### config.mk
export PLATFORM = ihp-sg13g2
export DESIGN_NAME = disp_scan_ctrl_flat
export DESIGN_NICKNAME = d
export VERILOG_FILES = /design/src/rtl/disp_pkg.sv /design/src/rtl/disp_scan_ctrl_if.sv /design/src/rtl/bcd_seg7_dec.sv /design/src/rtl/disp_scan_ctrl.sv /design/src/flat_wrapper.sv
export SDC_FILE = /design/constraint.sdc
export NUM_CORES = 1
export LEC_CHECK = 0
export ABC_AREA = 1
export BUFFER_PORTS_ARGS = -buffer_cell sg13g2_buf_2
export CAP_MARGIN = 20
export CORE_UTILIZATION = 55
export CTS_BUF_LIST = sg13g2_buf_4 sg13g2_buf_8 sg13g2_buf_16
export CTS_CLUSTER_DIAMETER = 100
export DETAILED_ROUTE_END_ITERATION = 10
export GPL_TIMING_DRIVEN = 0
export HOLD_SLACK_MARGIN = 0.1
export PLACE_DENSITY = 0.77
export SLEW_MARGIN = 20
export SYNTH_ARGS = -nofsm -noshare
export SYNTH_HDL_FRONTEND = slang
export SYNTH_SLANG_ARGS = --single-unit
export TNS_END_PERCENT = 50
### constraint.sdc
create_clock -name clk -period 4 [get_ports clk]
set_input_delay 0.2 -clock clk [delete_from_list [all_inputs] [get_ports clk]]
set_output_delay 0.2 -clock clk [all_outputs]
set_load 0.02 [all_outputs]
### src/rtl/disp_pkg.sv
// Shared constants and types for the display scan controller.
// Segment codes are g..a, active-high.
package disp_pkg;

  localparam logic [6:0] SEG_0     = 7'b0111111;
  localparam logic [6:0] SEG_1     = 7'b0000110;
  localparam logic [6:0] SEG_2     = 7'b1011011;
  localparam logic [6:0] SEG_3     = 7'b1001111;
  localparam logic [6:0] SEG_4     = 7'b1100110;
  localparam logic [6:0] SEG_5     = 7'b1101101;
  localparam logic [6:0] SEG_6     = 7'b1111100;
  localparam logic [6:0] SEG_7     = 7'b0000111;
  localparam logic [6:0] SEG_8     = 7'b1111111;
  localparam logic [6:0] SEG_9     = 7'b1100111;
  localparam logic [6:0] SEG_BLANK = 7'b0000000;

  typedef enum logic [1:0] {
    IDLE,
    SHOW,
    GUARD
  } scan_st_t;

  localparam logic [2:0] SEC_LO = 3'd0;
  localparam logic [2:0] SEC_HI = 3'd1;
  localparam logic [2:0] MIN_LO = 3'd2;
  localparam logic [2:0] MIN_HI = 3'd3;
  localparam logic [2:0] HR_LO  = 3'd4;
  localparam logic [2:0] HR_HI  = 3'd5;

  // Map a digit index to its blink_sel field bit.
  function automatic logic [1:0] field_of(
    input logic [2:0] idx
  );
    logic [1:0] f;
    f = 2'd0;
    unique case (1'b1)
      (idx == SEC_LO || idx == SEC_HI): f = 2'd0;
      (idx == MIN_LO || idx == MIN_HI): f = 2'd1;
      default:                          f = 2'd2;
    endcase
    return f;
  endfunction

endpackage

### src/rtl/disp_scan_ctrl_if.sv
// Time-word and display-pin bundle for disp_scan_ctrl.
// master = time source / pin observer, slave = controller.
interface disp_scan_ctrl_if;

  logic [23:0] time_in;
  logic        time_vld;
  logic        time_ack;
  logic [2:0]  blink_sel;
  logic        disp_en;
  logic [6:0]  seg;
  logic [5:0]  dig_sel;
  logic        frame_done;

  modport master (
    output time_in, time_vld,
    output blink_sel, disp_en,
    input  time_ack, seg,
    input  dig_sel, frame_done
  );

  modport slave (
    input  time_in, time_vld,
    input  blink_sel, disp_en,
    output time_ack, seg,
    output dig_sel, frame_done
  );

endinterface

### src/rtl/bcd_seg7_dec.sv
// Combinational BCD to 7-segment decoder (g..a).
// Non-BCD nibbles decode blank.
module bcd_seg7_dec
  import disp_pkg::*;
(
  input  logic [3:0] i_bcd,
  output logic [6:0] o_seg
);

  // Table lookup, blank for 10..15
  always_comb begin
    o_seg = SEG_BLANK;
    case (i_bcd)
      4'd0: o_seg = SEG_0;
      4'd1: o_seg = SEG_1;
      4'd2: o_seg = SEG_2;
      4'd3: o_seg = SEG_3;
      4'd4: o_seg = SEG_4;
      4'd5: o_seg = SEG_5;
      4'd6: o_seg = SEG_6;
      4'd7: o_seg = SEG_7;
      4'd8: o_seg = SEG_8;
      4'd9: o_seg = SEG_9;
      default: o_seg = SEG_BLANK;
    endcase
  end

endmodule

### src/rtl/disp_scan_ctrl.sv
// Six-digit multiplexed 7-seg scan controller with guard gaps and blink.
// Optional DISP_LZB_EN: blank a zero hours-tens digit.
module disp_scan_ctrl #(
  parameter int CLK_DIV   = 50000,
  parameter int GUARD_CYC = 8,
  parameter int BLINK_DIV = 64
) (
  input  logic             clk,
  input  logic             rst,
  disp_scan_ctrl_if.slave  bus
);

  import disp_pkg::*;

  localparam int PW = $clog2(CLK_DIV);
  localparam int FW = $clog2(BLINK_DIV + 1);

  scan_st_t        r_state;
  logic [PW-1:0]   r_presc;
  logic [2:0]      r_idx;
  logic [23:0]     r_shadow;
  logic [FW-1:0]   r_frm;
  logic            r_phase;
  logic [6:0]      r_seg;
  logic [5:0]      r_dig;
  logic            r_ack;
  logic            r_fd;

  logic            w_show_end;
  logic            w_guard_end;
  logic            w_wrap;
  logic            w_load;
  logic [2:0]      w_nxt_idx;
  logic [23:0]     w_src;
  logic [3:0]      w_nib;
  logic [6:0]      w_dec;
  logic            w_blink;
  logic            w_lzb;
  logic [6:0]      w_seg_on;
  logic [5:0]      w_onehot;

  assign w_show_end  = (r_state == SHOW) &&
                       (r_presc == PW'(CLK_DIV - 1));
  assign w_guard_end = (r_state == GUARD) &&
                       (r_presc == PW'(GUARD_CYC - 1));
  assign w_wrap      = w_guard_end && (r_idx == HR_HI);
  assign w_load      = bus.time_vld &&
                       ((r_state == IDLE) ||
                        (w_wrap && bus.disp_en));

  // Digit about to be lit: next in GUARD, digit 0 from IDLE.
  assign w_nxt_idx = (r_state != GUARD) ? 3'd0 :
                     (r_idx == HR_HI)   ? 3'd0 :
                                          r_idx + 3'd1;

  // Decode from the word the shadow will hold after this edge.
  assign w_src = w_load ? bus.time_in : r_shadow;
  assign w_nib = w_src[{w_nxt_idx, 2'b00} +: 4];

  bcd_seg7_dec u_dec (
    .i_bcd (w_nib),
    .o_seg (w_dec)
  );

  assign w_blink = r_phase &&
                   bus.blink_sel[field_of(w_nxt_idx)];

`ifdef DISP_LZB_EN
  assign w_lzb = (w_nxt_idx == HR_HI) && (w_nib == 4'd0);
`else
  assign w_lzb = 1'b0;
`endif

  assign w_seg_on = (w_blink || w_lzb) ? SEG_BLANK : w_dec;
  assign w_onehot = 6'd1 << w_nxt_idx;

  // Scan FSM; outputs registered alongside the state transition.
  always_ff @(posedge clk) begin
    if (rst) begin
      r_state  <= IDLE;
      r_presc  <= '0;
      r_idx    <= 3'd0;
      r_shadow <= '0;
      r_frm    <= '0;
      r_phase  <= 1'b0;
      r_seg    <= SEG_BLANK;
      r_dig    <= '0;
      r_ack    <= 1'b0;
      r_fd     <= 1'b0;
    end else begin
      r_ack <= 1'b0;
      r_fd  <= 1'b0;
      if (w_load) begin
        r_shadow <= bus.time_in;
        r_ack    <= 1'b1;
      end
      if (!bus.disp_en) begin
        r_state <= IDLE;
        r_idx   <= 3'd0;
        r_presc <= '0;
        r_seg   <= SEG_BLANK;
        r_dig   <= '0;
      end else begin
        unique case (r_state)
          IDLE: begin
            r_state <= SHOW;
            r_idx   <= 3'd0;
            r_presc <= '0;
            r_dig   <= w_onehot;
            r_seg   <= w_seg_on;
          end
          SHOW: begin
            if (w_show_end) begin
              r_state <= GUARD;
              r_presc <= '0;
              r_dig   <= '0;
              r_seg   <= SEG_BLANK;
              if (r_idx == HR_HI) begin
                r_fd <= 1'b1;
                if (r_frm == FW'(BLINK_DIV - 1)) begin
                  r_frm   <= '0;
                  r_phase <= ~r_phase;
                end else begin
                  r_frm <= r_frm + 1'b1;
                end
              end
            end else begin
              r_presc <= r_presc + 1'b1;
            end
          end
          GUARD: begin
            if (w_guard_end) begin
              r_state <= SHOW;
              r_idx   <= w_nxt_idx;
              r_presc <= '0;
              r_dig   <= w_onehot;
              r_seg   <= w_seg_on;
            end else begin
              r_presc <= r_presc + 1'b1;
            end
          end
          default: r_state <= IDLE;
        endcase
      end
    end
  end

  assign bus.seg        = r_seg;
  assign bus.dig_sel    = r_dig;
  assign bus.time_ack   = r_ack;
  assign bus.frame_done = r_fd;

endmodule

### src/flat_wrapper.sv
// flat-port wrapper written by rule: the top's interface ports become plain ports
module disp_scan_ctrl_flat import disp_pkg::*;
#(
  parameter int CLK_DIV   = 50000,
  parameter int GUARD_CYC = 8,
  parameter int BLINK_DIV = 64
)
  (clk, rst, bus_time_in, bus_time_vld, bus_blink_sel, bus_disp_en, bus_time_ack, bus_seg, bus_dig_sel, bus_frame_done);
  disp_scan_ctrl_if bus_i ();
  input  logic clk;
  input  logic rst;
  input wire logic [$bits(bus_i.time_in)-1:0] bus_time_in;
  input wire logic [$bits(bus_i.time_vld)-1:0] bus_time_vld;
  input wire logic [$bits(bus_i.blink_sel)-1:0] bus_blink_sel;
  input wire logic [$bits(bus_i.disp_en)-1:0] bus_disp_en;
  output wire logic [$bits(bus_i.time_ack)-1:0] bus_time_ack;
  output wire logic [$bits(bus_i.seg)-1:0] bus_seg;
  output wire logic [$bits(bus_i.dig_sel)-1:0] bus_dig_sel;
  output wire logic [$bits(bus_i.frame_done)-1:0] bus_frame_done;
  assign bus_i.time_in = bus_time_in;
  assign bus_i.time_vld = bus_time_vld;
  assign bus_i.blink_sel = bus_blink_sel;
  assign bus_i.disp_en = bus_disp_en;
  assign bus_time_ack = bus_i.time_ack;
  assign bus_seg = bus_i.seg;
  assign bus_dig_sel = bus_i.dig_sel;
  assign bus_frame_done = bus_i.frame_done;
  disp_scan_ctrl #(.CLK_DIV(CLK_DIV), .GUARD_CYC(GUARD_CYC), .BLINK_DIV(BLINK_DIV)) u_core (.clk(clk), .rst(rst), .bus(bus_i));
endmodule
==> results_dict.tcl, run 1 <==
set metrics [dict create \
    drc 0 \
    maxCapViolations 0 \
    grt_pass1_vias 3497 \
    setup_ws_ns 1.59 \
    synth_cell_types 30 \
    wl_metal3_mm 5.44 \
    power_density_nw_per_um2 216 \
    syn_avg_cell_area_um2 14.3 \
    finalHoldViolations 0 \
    floorplan.initialDensity_pct 56.6 \
    cts_made_buffers 17 \
    fin_crit_sh_pct 60.3 \
    final_net_count 684 \
    internal_power_mw 1.63 \
    setup.worst_path.end_class "register" \
    dr.first_iter.drc_count 309 \
    nWellTaps 0 \
    synth_area_leaders "dfrbpq_1 48%, nor2_1 7.1%, nand2_1 6.9%, inv_1 5.0%, a21oi_1 4.1%" \
    dr_wl_metal4_um 489 \
    hp-class "input pin to register" \
    synth_top_area_share_pct 48.2 \
    power_switching_mw 0.335 \
    pwr-share-comb_pct 7.7 \
    grt_usage_pct 9.03 \
    fin_skew_ns 0.00793 \
    setup_viol 0 \
    maxUsedRoutingLayer "Metal5" \
    cp_max_fo 8 \
    rr_endpoint "u_core.bus.seg[3]" \
    worst_pin_slew_ns 0.397 \
    clockBufferDepth 2 \
    syn_to_final_growth_pct 32.1 \
    cp.required_ns 4.33 \
    wl_per_cell_um 20.6 \
    antenna_found_initial 0 \
    drv_fanout 1 \
    grt_pass1_wl_mm 21.9 \
    globalplace.congestion 0.471 \
    grt_max_degree 17 \
    p_leak_nw 256 \
    ys_ff_latch 68 \
    worstReg2RegStart "u_core.r_state[1]" \
    fill_cells 556 \
    final_area_um2 9130 \
    power_mw 1.97 \
    yosys_warnings 1 \
    peakVddDrop_mv 2.02 \
    drv_slew 0 \
    synth_common_cells "68 x dfrbpq_1, 68 x nor2_1, 66 x nand2_1" \
    die_x_um 147 \
    coreArea_um2 12200 \
    critPathCapture "u_core.bus.seg[3]" \
    boundaryPins 46 \
    drive_above_1_share_pct 16.6 \
    h-tree-depth 4 \
    outcome "finished, violations left" \
    pwr-share-seq_pct 48.5 \
    regArea_um2 3330 \
    p_sw_share_pct 17.0 \
    layout_min_cycle_time_ns 2.41 \
    regToRegSetupSlack_ns 1.59 \
    rsz0062_at_grt "no" \
    antenna_cells 0 \
    root_buffer "buf_4" \
    syn_area_um2 6910 \
    num_rows 29 \
    synthCells 484 \
    seq_area_frac_synth_pct 48.2 \
    insertion_delay_ns 0.46 \
    critPathLaunch "u_core.r_state[1]" \
    tns_ns 0 \
    antenna_left 0 \
    viasPerCell 5.20 \
    cts_tree "done" \
    slew-limit-headroom_pct 84.2 \
    vias 3447 \
    post-dp-hpwl_mm 10.3 \
    worst_r2r_path_depth 22 \
    drt-pass1-iter-count 4 \
    path_clk_slew_ns 0.03 \
    overflow 0 \
    place_worst_setup_slack_ns 1.65 \
    io_buffer_count 44 \
    synth_top_area_cell "dfrbpq_1" \
    ys.flop_type "dfrbpq_1" \
    worstSetupStartpointType "register" \
    multi_input_area_um2 2990 \
    violations "max-fanout violations" \
    die_area_um2 21600 \
    wirelength_mm 13.7 \
    fmax_ghz 0.414 \
    wl_metal2_mm 7.69 \
    cp.arrival_ns 2.74 \
    power_frac_clock_pct 43.9 \
    post-cts-setup-buffers 0 \
    cts.sinks 68 \
    die_h_um 147 \
    critical_path_class "register to register" \
    place_area_um2 7880 \
]
[worst min path at each step]
stage	slack [ns]	startpoint	depth (start not counted)	endpoint
CTS	0.17	bus_blink_sel[1]	7	u_core.bus.seg[4]
finish	0.19	bus_blink_sel[1]	7	u_core.bus.seg[4]
floorplan	0.27	u_core.r_frm[6]	2	u_core.r_frm[6]
global route	0.18	bus_blink_sel[1]	7	u_core.bus.seg[4]
global placement	0.28	u_core.bus.dig_sel[4]	2	u_core.bus.dig_sel[4]
detailed placement	0.29	u_core.bus.dig_sel[4]	2	u_core.bus.dig_sel[4]
[registers in the layout, indices dropped and copies added (netlist names)]
signal / count
u_core.r_presc: 16
u_core.r_phase: 1
u_core.bus.frame_done: 1
u_core.r_state: 2
u_core.r_shadow: 24
u_core.r_frm: 7
u_core.bus.seg: 7
u_core.bus.dig_sel: 6
u_core.bus.time_ack: 1
u_core.r_idx: 3
[cell usage in the layout, fill, tap and decap left out, types with 9 or more instances in the layout]
cell / netlist / routed
o21ai_1: 30 / 30
nand3_1: 25 / 25
nand2_2: 17 / 17
nor2_1: 68 / 68
nor3_1: 13 / 13
and3_1: 9 / 9
buf_1: 8 / 20
tiehi: 1 / 68
nand2_1: 66 / 66
dlygate4sd3_1: 0 / 27
inv_1: 64 / 76
a21oi_2: 10 / 10
nand2b_1: 19 / 19
dfrbpq_1: 68 / 68
buf_2: 0 / 44
a21oi_1: 31 / 31
buf_16: 1 / 17
[worst max-delay path: stages, from the launching register on]
cell and delay (ns):
dfrbpq_1 0.24, inv_4 0.04, nor2_2 0.15, nand2_2 0.09, nor2_2 0.09, nand3_1 0.12
nand2_2 0.09, nand2_2 0.07, buf_8 0.09, buf_1 0.17, buf_16 0.13, buf_1 0.15
o21ai_1 0.17, nor2_1 0.06, nor2_1 0.07, nand2_1 0.08, nand2_2 0.04, nand2_2 0.13
nand2_2 0.06, nand2_2 0.08, nor2b_2 0.06, nand2_2 0.06, a21oi_2 0.05
[timing repair]
| item | CTS | global route |
|---|---|---|
| hold buffers | 27 | 0 |
| endpoints found under the hold margin | 28 | 0 |
| resized for setup | 0 | 0 |
[cell type report]
| class | instances | share of cell area, % |
|---|---|---|
| Buffer | 13 | 1.97 |
| Clock buffer | 17 | 8.11 |
| Clock inverter | 12 | 0.716 |
| Inverter | 70 | 4.37 |
| Multi-Input combinational cell | 332 | 32.8 |
| Sequential cell | 68 | 36.5 |
| Tie cell | 68 | 5.41 |
| Timing Repair Buffer | 83 | 10.2 |
[power groups by stage]
stage	sequential [mW]	clock, mW	combinational, mW
final	0.955	0.864	0.151
after global routing	0.955	0.911	0.167
after CTS	0.954	0.876	0.149
after detailed placement	0.964	0	0.132
after global placement	0.963	0	0.124
after floorplan	0.967	0	0.0881
[cells by family (layout without fill, tap and decap cells)]
logic type             after synthesis  count (layout)  share of synthesized area (%)
buffers and inverters               83             195                           8.38
other                                1              68                          0.105
AO/OA/AOI/OAI                       79              79                           11.7
flip-flops                          68              68                           48.2
AND/OR/NAND/NOR                    253             253                           31.6
[layer usage]
layer | up-vias | track usage [%]
Metal3 | 74 | 12.7
Metal5 | - | 0
Metal4 | 3 | 0.107
Metal2 | 1483 | 24.7
Metal1 | 1887 | -
[metrics by stage]
| stage | cells | hold slack (ns) | utilization [%] |
|---|---|---|---|
| detailed placement | 607 | 0.286 | 64.6 |
| floorplan | 551 | 0.271 | - |
| global route | 663 | 0.183 | 74.8 |
| CTS | 663 | 0.167 | 74.8 |
| finish | 663 | 0.186 | 74.8 |
| global placement | 595 | 0.280 | 63.9 |
Power figures use the tool's default switching activity.
==> run 2: changes to the inputs <==
Clock period 4 ns to 2.4 ns, I/O delays scaled along.
==> results_dict.tcl, run 2 (synthesized netlist as in run 1, its figures left out) <==
set metrics [dict create \
    p_leak_nw 251 \
    drv_fanout 1 \
    worstReg2RegStart "u_core.r_presc[11]" \
    outcome "finished, violations left" \
    layout_common_cells "76 x inv_1, 68 x nor2_1, 68 x tiehi" \
    cp.arrival_ns 2.55 \
    wirelength_mm 13.9 \
    viasPerCell 5.25 \
    largest_reg_flops 24 \
    coreArea_um2 12200 \
    critPathLaunch "u_core.r_presc[11]" \
    h-tree-depth 4 \
    io_buffer_count 44 \
    cp_max_fo 8 \
    syn_to_final_growth_pct 33.9 \
    multi_input_area_um2 3000 \
    grt_pass1_wl_mm 22.1 \
    power_density_nw_per_um2 355 \
    maxCapViolations 0 \
    hp-class "input pin to register" \
    root_buffer "buf_4" \
    critical_path_class "register to register" \
    finalHoldViolations 0 \
    fmax_ghz 0.450 \
    layout_commonest_cell "inv_1" \
    fill_cells 543 \
    overflow 0 \
    globalplace.congestion 0.471 \
    grt_max_degree 17 \
    violations "max-fanout violations" \
    cts_made_buffers 17 \
    grt_pass1_vias 3526 \
    post-dp-hpwl_mm 10.3 \
    nWellTaps 0 \
    die_area_um2 21600 \
    insertion_delay_ns 0.46 \
    path_clk_slew_ns 0.03 \
    worstSetupStartpointType "register" \
    grt_usage_pct 9.12 \
    slew-limit-headroom_pct 83.9 \
    cts.sinks 68 \
    reg.largest.list "u_core.r_shadow (24), u_core.r_presc (16)" \
    final_net_count 696 \
    die_x_um 147 \
    dr.first_iter.drc_count 330 \
    setup_viol 0 \
    top_register "u_core.r_shadow" \
    cp.required_ns 2.73 \
    fin_crit_sh_pct 92.6 \
    layout_min_cycle_time_ns 2.22 \
    peakVddDrop_mv 3.37 \
    antenna_cells 0 \
    fin_util_pct 75.8 \
    cts_tree "done" \
    worst_pin_slew_ns 0.405 \
    fin_skew_ns 0.00767 \
    antenna_found_initial 0 \
    boundaryPins 46 \
    wl_per_cell_um 20.5 \
    die_h_um 147 \
    clockBufferDepth 2 \
    setup.worst_path.end_class "register" \
    antenna_left 0 \
    drc 0 \
    power_mw 3.29 \
    hp-start "bus_blink_sel[0]" \
    drv_slew 0 \
    regArea_um2 3330 \
    floorplan.initialDensity_pct 56.6 \
    vias 3547 \
    num_rows 29 \
    drive_above_1_share_pct 17.0 \
    drt-pass1-iter-count 4 \
]
==> run 2: final timing paths <==
path	endpoint	slack, ns	cells after the start
hold / removal	u_core.bus.seg[4]	0.13	7
hold reg to reg	u_core.bus.dig_sel[4]	0.29	2
setup / recovery	u_core.bus.seg[3]	0.18	21
setup reg to reg	u_core.bus.seg[3]	0.18	21
==> run 2: repair_timing <==
| action | CTS | global route |
|---|---|---|
| setup buffers | 0 | 9 |
| setup endpoints to repair | 0 | 7 |
| hold endpoints to repair | 36 | 0 |
| gates resized for setup | 0 | 5 |
| hold buffers | 30 | 0 |
==> run 2: critical path: stages, from the launching register on <==
cell and delay [ns]:
dfrbpq_1 0.21, nor2_1 0.07, nand3_1 0.17, nor2_2 0.09
nand3_1 0.11, nand2_2 0.09, nand2_2 0.07, buf_8 0.09
buf_2 0.13, buf_16 0.10, buf_2 0.12, o21ai_1 0.15
nor2_1 0.06, nor2_1 0.06, nand2_1 0.08, nand2_2 0.04
nand2_2 0.13, nand2_2 0.07, nand2_2 0.08, nor2b_2 0.06
nand2_2 0.06, a21oi_2 0.05
==> run 2: metrics by stage <==
| stage | area [um^2] | setup TNS (ns) | std cells | hold WS, ns | worst slack [ns] |
|---|---|---|---|---|---|
| floorplan | 7400 | 0 | 551 | 0.271 | 0.723 |
| global placement | 7790 | 0 | 595 | 0.280 | 0.471 |
| detailed placement | 7880 | 0 | 607 | 0.286 | 0.0534 |
| CTS | 9180 | 0 | 666 | 0.112 | 0.00620 |
| global route | 9250 | -0.00575 | 675 | 0.128 | -0.00575 |
| finish | 9250 | 0 | 675 | 0.132 | 0.177 |
==> run 2: layout make-up <==
class / count / share of cell area [%]
Sequential cell: 68 / 36.0
Clock buffer: 17 / 8.00
Tie cell: 68 / 5.33
Timing Repair Buffer: 95 / 11.3
Buffer: 13 / 1.94
Clock inverter: 12 / 0.706
Inverter: 70 / 4.31
Multi-Input combinational cell: 332 / 32.4
==> run 2: power breakdown <==
part / switching [mW] / internal, mW
Combinational: 0.144 / 0.116
Clock: 0.405 / 1.03
Sequential: 0.00907 / 1.58
Total: 0.558 / 2.73
==> run 2: routing by layer <==
metal,wire length (um),vias up,global-route usage [%]
Metal1,-,1912,-
Metal2,7690,1535,25.0
Metal3,5510,98,12.8
Metal4,643,2,0.150
Metal5,23,-,0
